==> src/rtl/sd_spi_card_responder_if.sv <==
// Byte-slot link between an SPI slave shifter (host side of this bus) and the
// SD card responder.
interface sd_spi_card_responder_if;
    logic       cs_n;
    logic [7:0] rx_byte;
    logic       rx_valid;
    logic [7:0] tx_byte;
    logic       in_idle;
    logic       initialized;
    logic       cmd_strobe;
    logic [5:0] cmd_index;

    modport master (
        output cs_n, rx_byte, rx_valid,
        input  tx_byte, in_idle, initialized, cmd_strobe, cmd_index
    );

    modport slave (
        input  cs_n, rx_byte, rx_valid,
        output tx_byte, in_idle, initialized, cmd_strobe, cmd_index
    );
endinterface

==> src/rtl/sd_spi_card_responder.sv <==
// Byte-level SD SPI-mode card responder: frames 6-byte commands, checks CRC7 and
// answers CMD0/8/55/ACMD41/58 with R1/R7/R3 after NCR filler slots.
module sd_spi_card_responder #(
    parameter int          NCR         = 1,
    parameter int          ACMD41_BUSY = 2,
    parameter logic [31:0] OCR         = 32'hC0FF8000,
    parameter int          CRC_CHECK   = 0
) (
    input logic clk,
    input logic rst,
    sd_spi_card_responder_if.slave bus
);

    typedef enum logic [1:0] {S_HUNT, S_COLLECT, S_NCR, S_RESP} state_t;

    localparam logic [2:0] NCR_LAST = 3'(NCR - 1);
    localparam logic [7:0] BUSY_LIM = 8'(ACMD41_BUSY);

    state_t     state, state_n;
    logic [7:0] tx_q, tx_n;
    logic       idle_q, idle_n;
    logic       app_q, app_n;
    logic [7:0] busy_q, busy_n;
    logic [5:0] idx_q, idx_n;
    logic       strobe_q, strobe_n;
    logic [2:0] ncnt_q, ncnt_n;
    logic [2:0] ridx_q, ridx_n;
    logic [2:0] rlen_q, rlen_n;
    logic [2:0] bcnt_q, bcnt_n;
    logic [6:0] crc_q, crc_n;
    logic [11:0] arg_q, arg_n;
    logic [5:0] fidx_q, fidx_n;
    logic [7:0] resp_q [0:4];
    logic [7:0] resp_n [0:4];
    logic       checked;
    logic       crc_err;

    // Shift one byte MSB first through CRC7 (x^7 + x^3 + 1).
    function automatic logic [6:0] crc7_byte(input logic [6:0] c, input logic [7:0] d);
        logic [6:0] r;
        logic       fb;
        r = c;
        for (int i = 7; i >= 0; i--) begin
            fb = r[6] ^ d[i];
            r  = {r[5:0], 1'b0};
            if (fb) r = r ^ 7'h09;
        end
        return r;
    endfunction

    always_comb begin
        state_n  = state;
        tx_n     = tx_q;
        idle_n   = idle_q;
        app_n    = app_q;
        busy_n   = busy_q;
        idx_n    = idx_q;
        strobe_n = 1'b0;
        ncnt_n   = ncnt_q;
        ridx_n   = ridx_q;
        rlen_n   = rlen_q;
        bcnt_n   = bcnt_q;
        crc_n    = crc_q;
        arg_n    = arg_q;
        fidx_n   = fidx_q;
        resp_n   = resp_q;
        checked  = (CRC_CHECK != 0) || (fidx_q == 6'd0) || (fidx_q == 6'd8);
        crc_err  = checked && (bus.rx_byte != {crc_q, 1'b1});

        if (bus.cs_n) begin
            state_n = S_HUNT;
            tx_n    = 8'hFF;
        end else if (bus.rx_valid) begin
            case (state)
                S_HUNT: begin
                    tx_n = 8'hFF;
                    if (bus.rx_byte[7:6] == 2'b01) begin
                        fidx_n  = bus.rx_byte[5:0];
                        crc_n   = crc7_byte(7'h00, bus.rx_byte);
                        bcnt_n  = 3'd0;
                        state_n = S_COLLECT;
                    end
                end
                S_COLLECT: begin
                    if (bcnt_q != 3'd4) begin
                        arg_n  = {arg_q[3:0], bus.rx_byte};
                        crc_n  = crc7_byte(crc_q, bus.rx_byte);
                        bcnt_n = bcnt_q + 3'd1;
                    end else begin
                        idx_n     = fidx_q;
                        strobe_n  = 1'b1;
                        tx_n      = 8'hFF;
                        state_n   = S_NCR;
                        ncnt_n    = 3'd0;
                        ridx_n    = 3'd1;
                        rlen_n    = 3'd1;
                        app_n     = 1'b0;
                        resp_n[1] = 8'h00;
                        resp_n[2] = 8'h00;
                        resp_n[3] = 8'h00;
                        resp_n[4] = 8'h00;
                        if (crc_err) begin
                            resp_n[0] = {4'b0000, 1'b1, 2'b00, idle_q};
                        end else begin
                            case (fidx_q)
                                6'd0: begin
                                    idle_n    = 1'b1;
                                    busy_n    = 8'd0;
                                    resp_n[0] = 8'h01;
                                end
                                6'd8: begin
                                    resp_n[0] = {7'b0, idle_q};
                                    resp_n[3] = {4'h0, arg_q[11:8]};
                                    resp_n[4] = arg_q[7:0];
                                    rlen_n    = 3'd5;
                                end
                                6'd55: begin
                                    resp_n[0] = {7'b0, idle_q};
                                    app_n     = 1'b1;
                                end
                                6'd41: begin
                                    if (!app_q) begin
                                        resp_n[0] = {5'b0, 1'b1, 1'b0, idle_q};
                                    end else if (busy_q < BUSY_LIM) begin
                                        busy_n    = busy_q + 8'd1;
                                        resp_n[0] = 8'h01;
                                    end else begin
                                        idle_n    = 1'b0;
                                        resp_n[0] = 8'h00;
                                    end
                                end
                                6'd58: begin
                                    // OCR power-up bit stays clear until init completes.
                                    resp_n[0] = {7'b0, idle_q};
                                    resp_n[1] = {OCR[31] & ~idle_q, OCR[30:24]};
                                    resp_n[2] = OCR[23:16];
                                    resp_n[3] = OCR[15:8];
                                    resp_n[4] = OCR[7:0];
                                    rlen_n    = 3'd5;
                                end
                                default: resp_n[0] = {5'b0, 1'b1, 1'b0, idle_q};
                            endcase
                        end
                    end
                end
                S_NCR: begin
                    if (ncnt_q == NCR_LAST) begin
                        tx_n    = resp_q[0];
                        state_n = S_RESP;
                    end else begin
                        tx_n   = 8'hFF;
                        ncnt_n = ncnt_q + 3'd1;
                    end
                end
                default: begin
                    if (ridx_q < rlen_q) begin
                        tx_n   = resp_q[ridx_q];
                        ridx_n = ridx_q + 3'd1;
                    end else begin
                        tx_n    = 8'hFF;
                        state_n = S_HUNT;
                    end
                end
            endcase
        end
    end

    always_ff @(posedge clk) begin
        if (rst) begin
            state    <= S_HUNT;
            tx_q     <= 8'hFF;
            idle_q   <= 1'b1;
            app_q    <= 1'b0;
            busy_q   <= 8'd0;
            idx_q    <= 6'd0;
            strobe_q <= 1'b0;
            ncnt_q   <= 3'd0;
            ridx_q   <= 3'd0;
            rlen_q   <= 3'd1;
        end else begin
            state    <= state_n;
            tx_q     <= tx_n;
            idle_q   <= idle_n;
            app_q    <= app_n;
            busy_q   <= busy_n;
            idx_q    <= idx_n;
            strobe_q <= strobe_n;
            ncnt_q   <= ncnt_n;
            ridx_q   <= ridx_n;
            rlen_q   <= rlen_n;
        end
    end

    // Frame payload registers carry no reset; they are always written before use.
    always_ff @(posedge clk) begin
        bcnt_q <= bcnt_n;
        crc_q  <= crc_n;
        arg_q  <= arg_n;
        fidx_q <= fidx_n;
        resp_q <= resp_n;
    end

    assign bus.tx_byte     = tx_q;
    assign bus.in_idle     = idle_q;
    assign bus.initialized = ~idle_q;
    assign bus.cmd_strobe  = strobe_q;
    assign bus.cmd_index   = idx_q;

endmodule
==> src/flat_wrapper.sv <==
// flat-port wrapper written by rule: the top's interface ports become plain ports
module sd_spi_card_responder_flat 
#(
    parameter int          NCR         = 1,
    parameter int          ACMD41_BUSY = 2,
    parameter logic [31:0] OCR         = 32'hC0FF8000,
    parameter int          CRC_CHECK   = 0
)
  (clk, rst, bus_cs_n, bus_rx_byte, bus_rx_valid, bus_tx_byte, bus_in_idle, bus_initialized, bus_cmd_strobe, bus_cmd_index);
  sd_spi_card_responder_if bus_i ();
  input logic clk;
  input logic rst;
  input wire logic [$bits(bus_i.cs_n)-1:0] bus_cs_n;
  input wire logic [$bits(bus_i.rx_byte)-1:0] bus_rx_byte;
  input wire logic [$bits(bus_i.rx_valid)-1:0] bus_rx_valid;
  output wire logic [$bits(bus_i.tx_byte)-1:0] bus_tx_byte;
  output wire logic [$bits(bus_i.in_idle)-1:0] bus_in_idle;
  output wire logic [$bits(bus_i.initialized)-1:0] bus_initialized;
  output wire logic [$bits(bus_i.cmd_strobe)-1:0] bus_cmd_strobe;
  output wire logic [$bits(bus_i.cmd_index)-1:0] bus_cmd_index;
  assign bus_i.cs_n = bus_cs_n;
  assign bus_i.rx_byte = bus_rx_byte;
  assign bus_i.rx_valid = bus_rx_valid;
  assign bus_tx_byte = bus_i.tx_byte;
  assign bus_in_idle = bus_i.in_idle;
  assign bus_initialized = bus_i.initialized;
  assign bus_cmd_strobe = bus_i.cmd_strobe;
  assign bus_cmd_index = bus_i.cmd_index;
  sd_spi_card_responder #(.NCR(NCR), .ACMD41_BUSY(ACMD41_BUSY), .OCR(OCR), .CRC_CHECK(CRC_CHECK)) u_core (.clk(clk), .rst(rst), .bus(bus_i));
endmodule
==> config.mk <==
export PLATFORM = ihp-sg13g2
export DESIGN_NAME = sd_spi_card_responder_flat
export DESIGN_NICKNAME = d
export VERILOG_FILES = /design/src/rtl/sd_spi_card_responder_if.sv /design/src/rtl/sd_spi_card_responder.sv /design/src/flat_wrapper.sv
export SDC_FILE = /design/constraint.sdc
export NUM_CORES = 1
export LEC_CHECK = 0
export ABC_CLOCK_PERIOD_IN_PS = 1800
export BUFFER_PORTS_ARGS = -buffer_cell sg13g2_buf_2
export CORE_MARGIN = 25
export CORE_UTILIZATION = 30
export DETAILED_ROUTE_END_ITERATION = 10
export GPL_ROUTABILITY_DRIVEN = 0
export SETUP_SLACK_MARGIN = 0.15
export SYNTH_ARGS = -nofsm -noshare
export SYNTH_HDL_FRONTEND = slang
export SYNTH_SLANG_ARGS = --single-unit
==> constraint.sdc <==
create_clock -name clk -period 1.8 [get_ports clk]
set_input_delay 0.36 -clock clk [delete_from_list [all_inputs] [get_ports clk]]
set_output_delay 0.36 -clock clk [all_outputs]
set_load 0.02 [all_outputs]
==> report_table.html, run 1 <==
<table>
<tr><th>Metric</th><th>Value</th></tr>
<tr><th colspan="2">Status</th></tr>
<tr><td>Status</td><td>finished with violations</td></tr>
<tr><td>Violations in the final reports</td><td>max-fanout violations</td></tr>
<tr><th colspan="2">Synth</th></tr>
<tr><td>Number of warnings printed during yosys synthesis</td><td>1</td></tr>
<tr><td>Fraction of the yosys area taken by sequential cells</td><td>48.9%</td></tr>
<tr><td>Main flop type after synthesis</td><td>dfrbpq_1</td></tr>
<tr><td>Netlist Area Pre-Place</td><td>0.00802 mm2</td></tr>
<tr><td>Mean area per synthesized cell</td><td>15.9 um2</td></tr>
<tr><td>Post-Syn Instances</td><td>505</td></tr>
<tr><td>Number of register bits inferred by synthesis</td><td>80</td></tr>
<tr><td>Number of distinct library cells after synthesis</td><td>36</td></tr>
<tr><th colspan="2">Layout</th></tr>
<tr><td>Antenna fix cells</td><td>0</td></tr>
<tr><td>Number of filler cells placed in the layout</td><td>1669</td></tr>
<tr><td>Layout Nets</td><td>634</td></tr>
<tr><td>Commonest cells after routing, fill and taps aside</td><td>80 x dfrbpq_1, 80 x tiehi, 70 x o21ai_1</td></tr>
<tr><td>Layout overhead on the synthesized area</td><td>16.6%</td></tr>
<tr><td>Multi-input gate area in the final layout</td><td>0.00343 mm2</td></tr>
<tr><td>Area used by sequential logic in the layout</td><td>0.00392 mm2</td></tr>
<tr><td>Share of final-layout standard cells stronger than drive strength 1</td><td>9.19%</td></tr>
<tr><th colspan="2">Power and ir drop</th></tr>
<tr><td>Combinational share of power</td><td>8.8%</td></tr>
<tr><td>Leakage component of the power</td><td>1.07 uW</td></tr>
<tr><td>Peak supply drop</td><td>13.3 mV</td></tr>
<tr><td>Cell-internal power</td><td>4120 uW</td></tr>
<tr><td>Part of the total power dissipated in sequential elements</td><td>53.8%</td></tr>
<tr><td>Total power density per cell area</td><td>539 mW/mm2</td></tr>
<tr><td>Net switching power of the design</td><td>921 uW</td></tr>
<tr><td>Clock power share</td><td>37.4%</td></tr>
<tr><td>Switching share of power</td><td>18.3%</td></tr>
<tr><th colspan="2">Timing</th></tr>
<tr><td>Final-report max-slew violation count</td><td>0</td></tr>
<tr><td>Post-Route Hold Slack</td><td>243 ps</td></tr>
<tr><td>Achievable frequency</td><td>700 MHz</td></tr>
<tr><td>Time the final worst path needs with I/O delays and setup</td><td>1430 ps</td></tr>
<tr><td>Worst setup skew after layout</td><td>4.95 ps</td></tr>
<tr><td>Final critical-path share of the clock period</td><td>79.3%</td></tr>
<tr><td>Max transition margin</td><td>85.4%</td></tr>
<tr><td>Setup repair after global routing missed its margin</td><td>false</td></tr>
<tr><td>Actual slew at the worst max-slew pin</td><td>367 ps</td></tr>
<tr><td>Post-route setup TNS</td><td>0 ps</td></tr>
<tr><td>Number of max-fanout violations in the final report</td><td>1</td></tr>
<tr><td>Hold Vio Cnt, Final</td><td>0</td></tr>
<tr><td>Final setup violation count</td><td>0</td></tr>
<tr><th colspan="2">Floorplan</th></tr>
<tr><td>I/O pin total</td><td>29</td></tr>
<tr><td>Number of rows created at floorplan</td><td>42</td></tr>
<tr><td>Starting density of the core</td><td>31.1%</td></tr>
<tr><td>Die extent in y</td><td>214 um</td></tr>
<tr><td>Core Footprint</td><td>0.0258 mm2</td></tr>
<tr><td>Well-tap cell count</td><td>0</td></tr>
<tr><td>Die width</td><td>214 um</td></tr>
<tr><td>Die outline area</td><td>0.0456 mm2</td></tr>
<tr><th colspan="2">CTS</th></tr>
<tr><td>Maximum clock path buffer count</td><td>2</td></tr>
<tr><td>CTS Hold Buffers Added</td><td>0</td></tr>
<tr><td>Number of H-tree branching levels</td><td>4</td></tr>
<tr><td>Num CTS Buffers</td><td>17</td></tr>
<tr><td>Post-CTS Setup Bufs</td><td>0</td></tr>
<tr><td>Sink Count</td><td>80</td></tr>
<tr><td>Clock tree root driver cell</td><td>buf_8</td></tr>
<tr><td>Clock transition at the registers of the reported paths</td><td>30 ps</td></tr>
<tr><td>Worst skew pair latency</td><td>290 ps</td></tr>
<tr><td>Number of resized instances in the post-cts repair step</td><td>0</td></tr>
<tr><td>Clock tree from TritonCTS</td><td>built</td></tr>
<tr><th colspan="2">Detailed routing</th></tr>
<tr><td>DRT Wirelength</td><td>14100 um</td></tr>
<tr><td>Number of DRC markers after the initial detailed-route iteration</td><td>168</td></tr>
<tr><td>Length of the first detailed-routing pass in iterations</td><td>4</td></tr>
<tr><td>Routed wire length per instance</td><td>22.8 um</td></tr>
<tr><td>Via density per instance</td><td>5.58</td></tr>
<tr><td>Detailed-routed wire length on Metal4</td><td>305 um</td></tr>
<tr><td>Routed length on Metal2</td><td>7320 um</td></tr>
<tr><td>Final ANT Viol Nets</td><td>0</td></tr>
<tr><td>Metal3 Wirelength</td><td>6500 um</td></tr>
<tr><td>Vias</td><td>3458</td></tr>
<tr><td>Count of unresolved DRC violations after routing</td><td>0</td></tr>
<tr><th colspan="2">Place</th></tr>
<tr><td>IO Port Bufs</td><td>28</td></tr>
<tr><td>Half-perimeter wire length after detailed placement</td><td>11200 um</td></tr>
<tr><th colspan="2">Global route</th></tr>
<tr><td>First-pass GRT wire length</td><td>22400 um</td></tr>
<tr><td>Largest net degree at the start of global routing</td><td>17</td></tr>
<tr><td>GRT Overall Usage</td><td>4.30%</td></tr>
<tr><td>Number of antenna violations at the first check in global routing</td><td>0</td></tr>
<tr><td>Total congestion overflow</td><td>0</td></tr>
<tr><td>Vias in the first global route</td><td>3595</td></tr>
<tr><th colspan="2">Critical path</th></tr>
<tr><td>Critical path type</td><td>reg -&gt; reg</td></tr>
<tr><td>Required @ worst endpoint</td><td>1960 ps</td></tr>
<tr><td>Cell chain of the critical path</td><td>xnor2_1, and4_1, a21oi_2, nor2_2, nand3_1, buf_1, o21ai_1</td></tr>
<tr><td>Crit path largest cell delay</td><td>260 ps</td></tr>
<tr><td>Maximum fanout along the worst path</td><td>8</td></tr>
<tr><td>Critical path launch point type</td><td>flop</td></tr>
<tr><td>CP max stage cell</td><td>dfrbpq_1</td></tr>
<tr><td>Type of destination of the critical path</td><td>flop</td></tr>
<tr><td>Arrival time of data at the critical path endpoint</td><td>1580 ps</td></tr>
<tr><th colspan="2">Job</th></tr>
<tr><td>Max-cap violations</td><td>0</td></tr>
<tr><th colspan="2">Min path</th></tr>
<tr><td>Path category of the worst min-delay check</td><td>in -&gt; reg</td></tr>
</table>
worst max-delay path: cells and delay by family (launching register included):
kind,cells,cell delay [ps]
simple gates,3,510
buf+inv,1,180
flops,1,260
compound gates,2,210
xor+xnor,1,120
registers in the layout (all words and copies together) (netlist names), 2 cells and up:
name / cells
u_core.resp_q: 18
u_core.arg_q: 12
u_core.bus.tx_byte: 8
u_core.busy_q: 8
u_core.crc_q: 7
u_core.bus.cmd_index: 6
u_core.fidx_q: 6
u_core.bcnt_q: 3
u_core.ncnt_q: 3
u_core.ridx_q: 3
u_core.state: 2
Yosys cell counts, drive strengths merged, types with 10 or more instances:
cell     n  share of area [%]
buf     39                5.8
nor2b   13                1.5
nand2b  11                1.2
nand3   13                1.5
a21oi   29                3.4
nor2    38                3.5
mux2    10                2.3
a21o    10                1.6
inv     36                2.4
xnor2   20                3.6
o21ai   70                7.9
nand2   64                5.8
nor4    12                1.9
nor3    12                1.4
dfrbpq  80                 49
worst paths after layout:
| path | from | to | slack (ps) | depth (start not counted) |
|---|---|---|---|---|
| setup / recovery | u_core.crc_q[3] | u_core.resp_q[7] | 370 | 7 |
| hold / removal | bus_cs_n | u_core.state[0] | 240 | 2 |
| setup reg to reg | u_core.crc_q[3] | u_core.resp_q[7] | 370 | 7 |
| hold reg to reg | u_core.arg_q[1] | u_core.arg_q[9] | 280 | 2 |
logic make-up (layout without fill, tap and decap cells):
| logic type | Yosys count | after routing | share of synthesized area [%] |
|---|---|---|---|
| DFF | 80 | 80 | 48.9 |
| xor gates and xnor gates | 29 | 29 | 5.25 |
| buffers and inverters | 75 | 111 | 8.28 |
| AOI/OAI and AO/OA | 122 | 122 | 15.0 |
| other | 1 | 80 | 0.0905 |
| and+or+nand+nor | 188 | 188 | 20.2 |
| muxes | 10 | 10 | 2.28 |
layout make-up:
| type | count | area share, % |
|---|---|---|
| flip-flops and latches | 80 | 41.9 |
| repair buffers | 58 | 5.10 |
| multi-input cells | 349 | 36.7 |
| tie cells | 80 | 6.21 |
| inverters | 36 | 2.10 |
| clock buffers | 17 | 8.01 |
power by group through the flow:
stage	logic [uW]	registers (uW)	clock network, uW
final	442	2710	1880
after global routing	496	2730	1980
after CTS	440	2710	1920
after detailed placement	438	2730	0
after global placement	429	2730	0
after floorplan	425	2680	0
metal layers:
| metal | global-route usage, % | vias up | share of wire, % |
|---|---|---|---|
| Metal2 | 10.2 | 1493 | 52 |
| Metal1 | - | 1907 | - |
| Metal5 | 0 | - | 0 |
| Metal4 | 0.0483 | 0 | 2.2 |
| Metal3 | 7.28 | 58 | 46 |
stage by stage:
| step | cell area (um2) | cells | worst slack, ps | power [uW] | util [%] |
|---|---|---|---|---|---|
| floorplan | 8590 | 584 | 413 | 3100 | - |
| global placement | 8600 | 603 | 220 | 3160 | 33.3 |
| detailed placement | 8600 | 603 | 161 | 3170 | 33.3 |
| CTS | 9350 | 620 | 333 | 5080 | 36.2 |
| global route | 9350 | 620 | 216 | 5210 | 36.2 |
| finish | 9350 | 620 | 372 | 5040 | 36.2 |
Power figures use the tool's default switching activity.
==> run 2: changes to the inputs <==
--- a/config.mk
+++ b/config.mk
@@ -5,7 +5,7 @@
 export SDC_FILE = /design/constraint.sdc
 export NUM_CORES = 1
 export LEC_CHECK = 0
-export ABC_CLOCK_PERIOD_IN_PS = 1800
+export ABC_CLOCK_PERIOD_IN_PS = 1400
 export BUFFER_PORTS_ARGS = -buffer_cell sg13g2_buf_2
 export CORE_MARGIN = 25
 export CORE_UTILIZATION = 30
==> constraint.sdc (replaced) <==
create_clock -name clk -period 1.4 [get_ports clk]
set_input_delay 0.28 -clock clk [delete_from_list [all_inputs] [get_ports clk]]
set_output_delay 0.28 -clock clk [all_outputs]
set_load 0.02 [all_outputs]
==> report_table.html, run 2 (synthesized netlist as in run 1, its figures left out) <==
<table>
<tr><th>Metric</th><th>Value</th></tr>
<tr><th colspan="2">Power and ir drop</th></tr>
<tr><td>Combinational share of power</td><td>10.1% (+1.3 points)</td></tr>
<tr><td>Leakage component of the power</td><td>1.05 uW (-2.6%)</td></tr>
<tr><td>Peak supply drop</td><td>6.98 mV (-48%)</td></tr>
<tr><td>Total power density per cell area</td><td>670 mW/mm2 (+24%)</td></tr>
<tr><td>Part of the total power dissipated in sequential elements</td><td>52.9% (-0.9 points)</td></tr>
<tr><td>Cell-internal power</td><td>5340 uW (+30%)</td></tr>
<tr><td>Clock power share</td><td>37.1% (-0.3 points)</td></tr>
<tr><td>Switching share of power</td><td>18.6% (+0.36 points)</td></tr>
<tr><td>Net switching power of the design</td><td>1220 uW (+33%)</td></tr>
<tr><td>Overall Power</td><td>6570 uW (+30%)</td></tr>
<tr><th colspan="2">Critical path</th></tr>
<tr><td>CP Buf/Inv Count</td><td>3 (+2)</td></tr>
<tr><td>Arrival time of data at the critical path endpoint</td><td>1420 ps (-160 ps)</td></tr>
<tr><td>Largest delay share family, worst path</td><td>simple AND/OR/NAND/NOR gates</td></tr>
<tr><td>CP max stage cell</td><td>dfrbpq_2</td></tr>
<tr><td>Type of destination of the critical path</td><td>flop</td></tr>
<tr><td>Critical Path Most Common Cell</td><td>nor2_2</td></tr>
<tr><td>Critical path launch point type</td><td>flop</td></tr>
<tr><td>Cell chain of the critical path</td><td>or2_1, nor2_2, nand3_1, buf_8, buf_1, nor3_2, buf_2, a21oi_2, nor2_2</td></tr>
<tr><td>Crit path largest cell delay</td><td>190 ps (-70 ps)</td></tr>
<tr><td>Maximum fanout along the worst path</td><td>5 (-3)</td></tr>
<tr><td>Critical path type</td><td>reg -&gt; reg</td></tr>
<tr><td>Required @ worst endpoint</td><td>1580 ps (-380 ps)</td></tr>
<tr><th colspan="2">CTS</th></tr>
<tr><td>Worst skew pair latency</td><td>300 ps (about the same)</td></tr>
<tr><td>Clock tree root driver cell</td><td>buf_8</td></tr>
<tr><td>Sink Count</td><td>80 (unchanged)</td></tr>
<tr><td>CTS Hold Buffers Added</td><td>0 (unchanged)</td></tr>
<tr><td>Clock tree from TritonCTS</td><td>built</td></tr>
<tr><td>Number of H-tree branching levels</td><td>4 (unchanged)</td></tr>
<tr><td>Clock transition at the registers of the reported paths</td><td>30 ps (about the same)</td></tr>
<tr><td>Maximum clock path buffer count</td><td>2 (unchanged)</td></tr>
<tr><td>Num CTS Buffers</td><td>17 (unchanged)</td></tr>
<tr><th colspan="2">Timing</th></tr>
<tr><td>Final-report max-slew violation count</td><td>0 (unchanged)</td></tr>
<tr><td>Actual slew at the worst max-slew pin</td><td>351 ps (-16.0 ps)</td></tr>
<tr><td>Hold Vio Cnt, Final</td><td>0 (unchanged)</td></tr>
<tr><td>Time the final worst path needs with I/O delays and setup</td><td>1250 ps (-182 ps)</td></tr>
<tr><td>Post-Route Hold Slack</td><td>174 ps (-69.1 ps)</td></tr>
<tr><td>Number of max-fanout violations in the final report</td><td>1 (unchanged)</td></tr>
<tr><td>Max transition margin</td><td>86.0% (+0.64 points)</td></tr>
<tr><td>Post-route setup TNS</td><td>0 ps (unchanged)</td></tr>
<tr><td>Achievable frequency</td><td>803 MHz (+15%)</td></tr>
<tr><td>Worst setup skew after layout</td><td>7.25 ps (+2.30 ps)</td></tr>
<tr><td>Setup repair after global routing missed its margin</td><td>true</td></tr>
<tr><td>Final critical-path share of the clock period</td><td>89.0% (+9.7 points)</td></tr>
<tr><td>Final setup violation count</td><td>0 (unchanged)</td></tr>
<tr><th colspan="2">Global route</th></tr>
<tr><td>Total congestion overflow</td><td>0 (unchanged)</td></tr>
<tr><td>GRT Overall Usage</td><td>4.32% (+0.026 points)</td></tr>
<tr><td>Vias in the first global route</td><td>3774 (+5.0%)</td></tr>
<tr><td>Largest net degree at the start of global routing</td><td>17 (unchanged)</td></tr>
<tr><td>Number of antenna violations at the first check in global routing</td><td>0 (unchanged)</td></tr>
<tr><td>First-pass GRT wire length</td><td>22500 um (+0.58%)</td></tr>
<tr><th colspan="2">Layout</th></tr>
<tr><td>Reg with most FFs</td><td>u_core.resp_q</td></tr>
<tr><td>Number of flip-flops under the largest register name</td><td>18 (unchanged)</td></tr>
<tr><td>Final design area excluding fillers</td><td>0.00980 mm2 (+4.8%)</td></tr>
<tr><td>Share of final-layout standard cells stronger than drive strength 1</td><td>13.3% (+4.1 points)</td></tr>
<tr><td>Layout overhead on the synthesized area</td><td>22.2%</td></tr>
<tr><td>Antenna fix cells</td><td>0 (unchanged)</td></tr>
<tr><td>Registers with the most flip-flops</td><td>u_core.resp_q: 18 flops, u_core.arg_q: 12 flops</td></tr>
<tr><td>Commonest cells after routing, fill and taps aside</td><td>80 x tiehi, 73 x dfrbpq_1, 70 x o21ai_1</td></tr>
<tr><td>Most common cell after layout, fill and taps aside</td><td>tiehi</td></tr>
<tr><td>Layout Nets</td><td>675 (+6.5%)</td></tr>
<tr><td>Final core area utilization</td><td>37.9% (+1.7 points)</td></tr>
<tr><td>Number of filler cells placed in the layout</td><td>1663 (-0.36%)</td></tr>
<tr><th colspan="2">Detailed routing</th></tr>
<tr><td>Vias</td><td>3605 (+4.3%)</td></tr>
<tr><td>Detailed-routed wire length on Metal4</td><td>266 um (-13%)</td></tr>
<tr><td>Length of the first detailed-routing pass in iterations</td><td>4 (unchanged)</td></tr>
<tr><td>Final ANT Viol Nets</td><td>0 (unchanged)</td></tr>
<tr><td>Routed wire length per instance</td><td>21.6 um (-5.2%)</td></tr>
<tr><td>Routed length on Metal2</td><td>7510 um (+2.7%)</td></tr>
<tr><td>Metal3 Wirelength</td><td>6490 um (-0.22%)</td></tr>
<tr><td>Via density per instance</td><td>5.45 (-2.2%)</td></tr>
<tr><td>Number of DRC markers after the initial detailed-route iteration</td><td>253 (+51%)</td></tr>
<tr><td>Count of unresolved DRC violations after routing</td><td>0 (unchanged)</td></tr>
<tr><td>DRT Wirelength</td><td>14300 um (+1.1%)</td></tr>
<tr><th colspan="2">Floorplan</th></tr>
<tr><td>Well-tap cell count</td><td>0 (unchanged)</td></tr>
<tr><td>Core Footprint</td><td>0.0258 mm2 (unchanged)</td></tr>
<tr><td>Die outline area</td><td>0.0456 mm2 (unchanged)</td></tr>
<tr><td>Starting density of the core</td><td>31.1% (unchanged)</td></tr>
<tr><td>Die width</td><td>214 um (unchanged)</td></tr>
<tr><td>I/O pin total</td><td>29 (unchanged)</td></tr>
<tr><td>Die extent in y</td><td>214 um (unchanged)</td></tr>
<tr><td>Number of rows created at floorplan</td><td>42 (unchanged)</td></tr>
<tr><th colspan="2">Place</th></tr>
<tr><td>IO Port Bufs</td><td>28 (unchanged)</td></tr>
<tr><td>Placed cell area</td><td>0.00882 mm2 (+2.5%)</td></tr>
<tr><td>Half-perimeter wire length after detailed placement</td><td>11100 um (-1.2%)</td></tr>
<tr><th colspan="2">Status</th></tr>
<tr><td>Status</td><td>finished with violations</td></tr>
<tr><td>Violations in the final reports</td><td>max-fanout violations</td></tr>
<tr><th colspan="2">Job</th></tr>
<tr><td>Max-cap violations</td><td>0 (unchanged)</td></tr>
<tr><th colspan="2">Min path</th></tr>
<tr><td>Path category of the worst min-delay check</td><td>in -&gt; reg</td></tr>
</table>
[run 2: cell count changes in the layout (fill, tap and decap cells not counted), moves of 3 or more]
cell and change:
dfrbpq_1 -7, buf_1 +29, buf_8 +3, dfrbpq_2 +7, buf_2 +7
[run 2: power groups by stage]
stage | Combinational, uW | Sequential [uW] | Clock [uW]
6_report | 661 | 3470 | 2430
4_1_cts | 626 | 3470 | 2490
5_1_grt | 741 | 3490 | 2570
3_3_place_gp | 607 | 3490 | 0
3_5_place_dp | 615 | 3490 | 0
2_1_floorplan | 549 | 3440 | 0
[run 2: final cells by class]
| cell class | instances | area, um2 | share of cell area (%) |
|---|---|---|---|
| multi-input combinational | 349 | 3490 | 35.6 |
| tie | 80 | 581 | 5.92 |
| sequential | 80 | 3930 | 40.1 |
| clock buffer | 17 | 749 | 7.65 |
| inverter | 36 | 198 | 2.02 |
| timing repair buffer | 99 | 851 | 8.68 |
[run 2: timing repair]
item                       in CTS  in global routing
setup buffers                   4                 14
setup endpoints to repair      20                 47
resized for setup               5                 22
pin swaps                       5                 16
hold endpoints to repair        0                  0
[run 2: path summary, 6_finish.rpt]
kind                          from          endpoint  slack [ps]  cells after the start
hold / removal            bus_cs_n   u_core.state[0]         170                      2
setup / recovery  u_core.bcnt_q[0]  u_core.busy_q[4]         150                      9
setup reg to reg  u_core.bcnt_q[0]  u_core.busy_q[4]         150                      9
hold reg to reg    u_core.arg_q[1]   u_core.arg_q[9]         280                      2
[run 2: metal layers]
metal   track usage, %  up-vias  share of wire, %
Metal3            7.41       55                45
Metal4          0.0967        2               1.9
Metal2            10.0     1561                53
Metal1               -     1987                 -
Metal5               0        -             0.077
[run 2: through the flow]
step                      setup WS, ps  cells
after floorplan                    149    584
after global placement            34.4    626
after detailed placement          4.02    626
after CTS                          168    647
after global routing              88.4    661
final                              154    661
==> run 3: changes to the inputs <==
--- a/config.mk
+++ b/config.mk
@@ -7,10 +7,12 @@
 export LEC_CHECK = 0
 export ABC_CLOCK_PERIOD_IN_PS = 1400
 export BUFFER_PORTS_ARGS = -buffer_cell sg13g2_buf_2
+export CORE_ASPECT_RATIO = 0.6
 export CORE_MARGIN = 25
 export CORE_UTILIZATION = 30
 export DETAILED_ROUTE_END_ITERATION = 10
 export GPL_ROUTABILITY_DRIVEN = 0
+export GPL_TIMING_DRIVEN = 0
 export SETUP_SLACK_MARGIN = 0.15
 export SYNTH_ARGS = -nofsm -noshare
 export SYNTH_HDL_FRONTEND = slang
==> report_table.html, run 3 (synthesized netlist as in run 1, its figures left out) <==
<table>
<tr><th>Metric</th><th>Value</th></tr>
<tr><th colspan="2">CTS</th></tr>
<tr><td>Clock tree root driver cell</td><td>buf_8</td></tr>
<tr><td>Clock transition at the registers of the reported paths</td><td>30 ps (about the same)</td></tr>
<tr><td>Maximum clock path buffer count</td><td>2 (unchanged)</td></tr>
<tr><td>Number of H-tree branching levels</td><td>4 (unchanged)</td></tr>
<tr><td>Clock tree from TritonCTS</td><td>built</td></tr>
<tr><td>Sink Count</td><td>80 (unchanged)</td></tr>
<tr><td>Num CTS Buffers</td><td>17 (unchanged)</td></tr>
<tr><td>Worst skew pair latency</td><td>300 ps (about the same)</td></tr>
<tr><th colspan="2">Critical path</th></tr>
<tr><td>Required @ worst endpoint</td><td>1570 ps (about the same)</td></tr>
<tr><td>RR Endpoint</td><td>u_core.bus.in_idle</td></tr>
<tr><td>Cell depth of the worst flop-to-flop path</td><td>9 (unchanged)</td></tr>
<tr><td>Arrival time of data at the critical path endpoint</td><td>1460 ps (+40 ps)</td></tr>
<tr><td>Setup crit start</td><td>u_core.crc_q[1]</td></tr>
<tr><td>Critical path type</td><td>reg -&gt; reg</td></tr>
<tr><td>Type of destination of the critical path</td><td>flop</td></tr>
<tr><td>Internal reg-to-reg setup slack</td><td>110 ps (-40 ps)</td></tr>
<tr><td>Maximum fanout along the worst path</td><td>8 (+3)</td></tr>
<tr><td>Worst reg2reg path startpoint</td><td>u_core.crc_q[1]</td></tr>
<tr><td>Critical path launch point type</td><td>flop</td></tr>
<tr><td>Setup crit end</td><td>u_core.bus.in_idle</td></tr>
<tr><th colspan="2">Global route</th></tr>
<tr><td>Number of antenna violations at the first check in global routing</td><td>0 (unchanged)</td></tr>
<tr><td>Vias in the first global route</td><td>3994 (+5.8%)</td></tr>
<tr><td>Largest net degree at the start of global routing</td><td>17 (unchanged)</td></tr>
<tr><td>Total congestion overflow</td><td>0 (unchanged)</td></tr>
<tr><td>First-pass GRT wire length</td><td>26200 um (+17%)</td></tr>
<tr><td>GRT Overall Usage</td><td>4.96% (+0.64 points)</td></tr>
<tr><th colspan="2">Floorplan</th></tr>
<tr><td>Die outline area</td><td>0.0461 mm2 (+1.2%)</td></tr>
<tr><td>I/O pin total</td><td>29 (unchanged)</td></tr>
<tr><td>Die width</td><td>261 um (+22%)</td></tr>
<tr><td>Core Footprint</td><td>0.0262 mm2 (+1.5%)</td></tr>
<tr><td>Die extent in y</td><td>177 um (-17%)</td></tr>
<tr><td>Number of rows created at floorplan</td><td>33 (-21%)</td></tr>
<tr><td>Starting density of the core</td><td>30.6% (-0.46 points)</td></tr>
<tr><td>Well-tap cell count</td><td>0 (unchanged)</td></tr>
<tr><th colspan="2">Power and ir drop</th></tr>
<tr><td>Switching share of power</td><td>19.3% (+0.64 points)</td></tr>
<tr><td>Clock power share</td><td>36.5% (-0.6 points)</td></tr>
<tr><td>Cell-internal power</td><td>5440 uW (+1.8%)</td></tr>
<tr><td>Part of the total power dissipated in sequential elements</td><td>51.3% (-1.6 points)</td></tr>
<tr><td>Peak supply drop</td><td>16.4 mV (+140%)</td></tr>
<tr><td>Overall Power</td><td>6740 uW (+2.6%)</td></tr>
<tr><td>Combinational share of power</td><td>12.3% (+2.2 points)</td></tr>
<tr><td>Total power density per cell area</td><td>610 mW/mm2 (-9.0%)</td></tr>
<tr><td>Leakage component of the power</td><td>1.03 uW (-1.7%)</td></tr>
<tr><td>Net switching power of the design</td><td>1300 uW (+6.1%)</td></tr>
<tr><th colspan="2">Place</th></tr>
<tr><td>IO Port Bufs</td><td>22 (-21%)</td></tr>
<tr><td>Half-perimeter wire length after detailed placement</td><td>12600 um (+13%)</td></tr>
<tr><th colspan="2">Timing</th></tr>
<tr><td>Post-route setup TNS</td><td>0 ps (unchanged)</td></tr>
<tr><td>Actual slew at the worst max-slew pin</td><td>370 ps (+19.4 ps)</td></tr>
<tr><td>Post-Route Hold Slack</td><td>122 ps (-52.3 ps)</td></tr>
<tr><td>Number of max-fanout violations in the final report</td><td>1 (unchanged)</td></tr>
<tr><td>Final critical-path share of the clock period</td><td>91.8% (+2.9 points)</td></tr>
<tr><td>Achievable frequency</td><td>778 MHz (-3.1%)</td></tr>
<tr><td>Hold Vio Cnt, Final</td><td>0 (unchanged)</td></tr>
<tr><td>Final-report max-slew violation count</td><td>0 (unchanged)</td></tr>
<tr><td>Setup repair after global routing missed its margin</td><td>true</td></tr>
<tr><td>Time the final worst path needs with I/O delays and setup</td><td>1290 ps (+39.9 ps)</td></tr>
<tr><td>Worst setup skew after layout</td><td>7.05 ps (-0.197 ps)</td></tr>
<tr><td>Max transition margin</td><td>85.2% (-0.77 points)</td></tr>
<tr><td>Final setup violation count</td><td>0 (unchanged)</td></tr>
<tr><th colspan="2">Layout</th></tr>
<tr><td>Final core area utilization</td><td>42.1% (+4.2 points)</td></tr>
<tr><td>Number of filler cells placed in the layout</td><td>1594 (-4.1%)</td></tr>
<tr><td>Most common cell after layout, fill and taps aside</td><td>tiehi</td></tr>
<tr><td>Layout Nets</td><td>707 (+4.7%)</td></tr>
<tr><td>Commonest cells after routing, fill and taps aside</td><td>80 x tiehi, 73 x dfrbpq_1, 70 x o21ai_1</td></tr>
<tr><td>Layout overhead on the synthesized area</td><td>37.7%</td></tr>
<tr><td>Antenna fix cells</td><td>0 (unchanged)</td></tr>
<tr><td>Share of final-layout standard cells stronger than drive strength 1</td><td>23.7% (+10 points)</td></tr>
<tr><td>Registers with the most flip-flops</td><td>u_core.resp_q: 18 flops, u_core.arg_q: 12 flops</td></tr>
<tr><td>Number of flip-flops under the largest register name</td><td>18 (unchanged)</td></tr>
<tr><td>Reg with most FFs</td><td>u_core.resp_q</td></tr>
<tr><th colspan="2">Status</th></tr>
<tr><td>Violations in the final reports</td><td>max-fanout violations</td></tr>
<tr><td>Status</td><td>finished with violations</td></tr>
<tr><th colspan="2">Detailed routing</th></tr>
<tr><td>Via density per instance</td><td>5.53 (+1.5%)</td></tr>
<tr><td>Metal3 Wirelength</td><td>9110 um (+40%)</td></tr>
<tr><td>Vias</td><td>3835 (+6.4%)</td></tr>
<tr><td>Max Used Layer</td><td>Metal4</td></tr>
<tr><td>Detailed-routed wire length on Metal4</td><td>293 um (+10%)</td></tr>
<tr><td>Routed wire length per instance</td><td>24.9 um (+15%)</td></tr>
<tr><td>Length of the first detailed-routing pass in iterations</td><td>5 (+1)</td></tr>
<tr><td>DRT Wirelength</td><td>17300 um (+21%)</td></tr>
<tr><td>Count of unresolved DRC violations after routing</td><td>0 (unchanged)</td></tr>
<tr><td>Number of DRC markers after the initial detailed-route iteration</td><td>133 (-47%)</td></tr>
<tr><td>Routed length on Metal2</td><td>7880 um (+4.8%)</td></tr>
<tr><td>Final ANT Viol Nets</td><td>0 (unchanged)</td></tr>
<tr><th colspan="2">Job</th></tr>
<tr><td>Max-cap violations</td><td>0 (unchanged)</td></tr>
<tr><th colspan="2">Min path</th></tr>
<tr><td>Path category of the worst min-delay check</td><td>in -&gt; reg</td></tr>
</table>
run 3: cell types whose count changed in the layout (fill, tap and decap cells not counted), sizes merged:
| cell | previous run | this run |
|---|---|---|
| buf | 116 | 148 |
run 3: repair_timing:
action,4_1_cts,5_1_grt
hold buffers,0,0
gates resized for setup,77,75
setup buffers,21,26
pin swaps,17,35
setup endpoints to repair,75,71
run 3: power by group through the flow:
stage,sequential (uW),clock (uW),combinational (uW)
floorplan,3440,0,549
CTS,3450,2500,755
finish,3450,2460,829
global route,3470,2590,915
detailed placement,3470,0,691
global placement,3470,0,665
run 3: worst max-delay path: stages, from the launching register on:
cell and delay (ps):
dfrbpq_2 200, xor2_1 110, nor4_2 210, a21oi_2 120
nor2_2 80, buf_2 90, buf_8 80, a21o_1 110
buf_8 90, a21o_1 70
run 3: final cells by class:
class / instances / area [um2] / area share [%]
repair buffers: 92 / 1230 / 11.2
inverters: 36 / 205 / 1.86
flip-flops and latches: 80 / 3930 / 35.6
tie cells: 80 / 581 / 5.26
clock buffers: 17 / 749 / 6.78
multi-input cells: 349 / 3650 / 33.1
plain buffers: 39 / 691 / 6.26
run 3: stage by stage:
stage          setup slack (ps)  cell area (um2)  cells
6_report                    114            11000    693
5_1_grt                    14.5            11000    693
4_1_cts                    91.1            10300    667
3_5_place_dp               -381             8980    629
3_3_place_gp               -139             8820    606
2_1_floorplan               149             8620    584
run 3: worst min-delay path by stage:
stage	startpoint	end	cells past startpoint
final	rst	u_core.ridx_q[0]	2
after global routing	rst	u_core.ridx_q[0]	2
after CTS	rst	u_core.ridx_q[0]	2
after detailed placement	u_core.arg_q[3]	u_core.arg_q[11]	2
after global placement	u_core.arg_q[0]	u_core.arg_q[8]	2
after floorplan	u_core.busy_q[6]	u_core.busy_q[6]	2
run 3: metal layers:
metal,GRT usage (%),vias to the layer above
Metal5,0,-
Metal4,0,0
Metal3,9.77,53
Metal2,10.1,1729
Metal1,-,2053
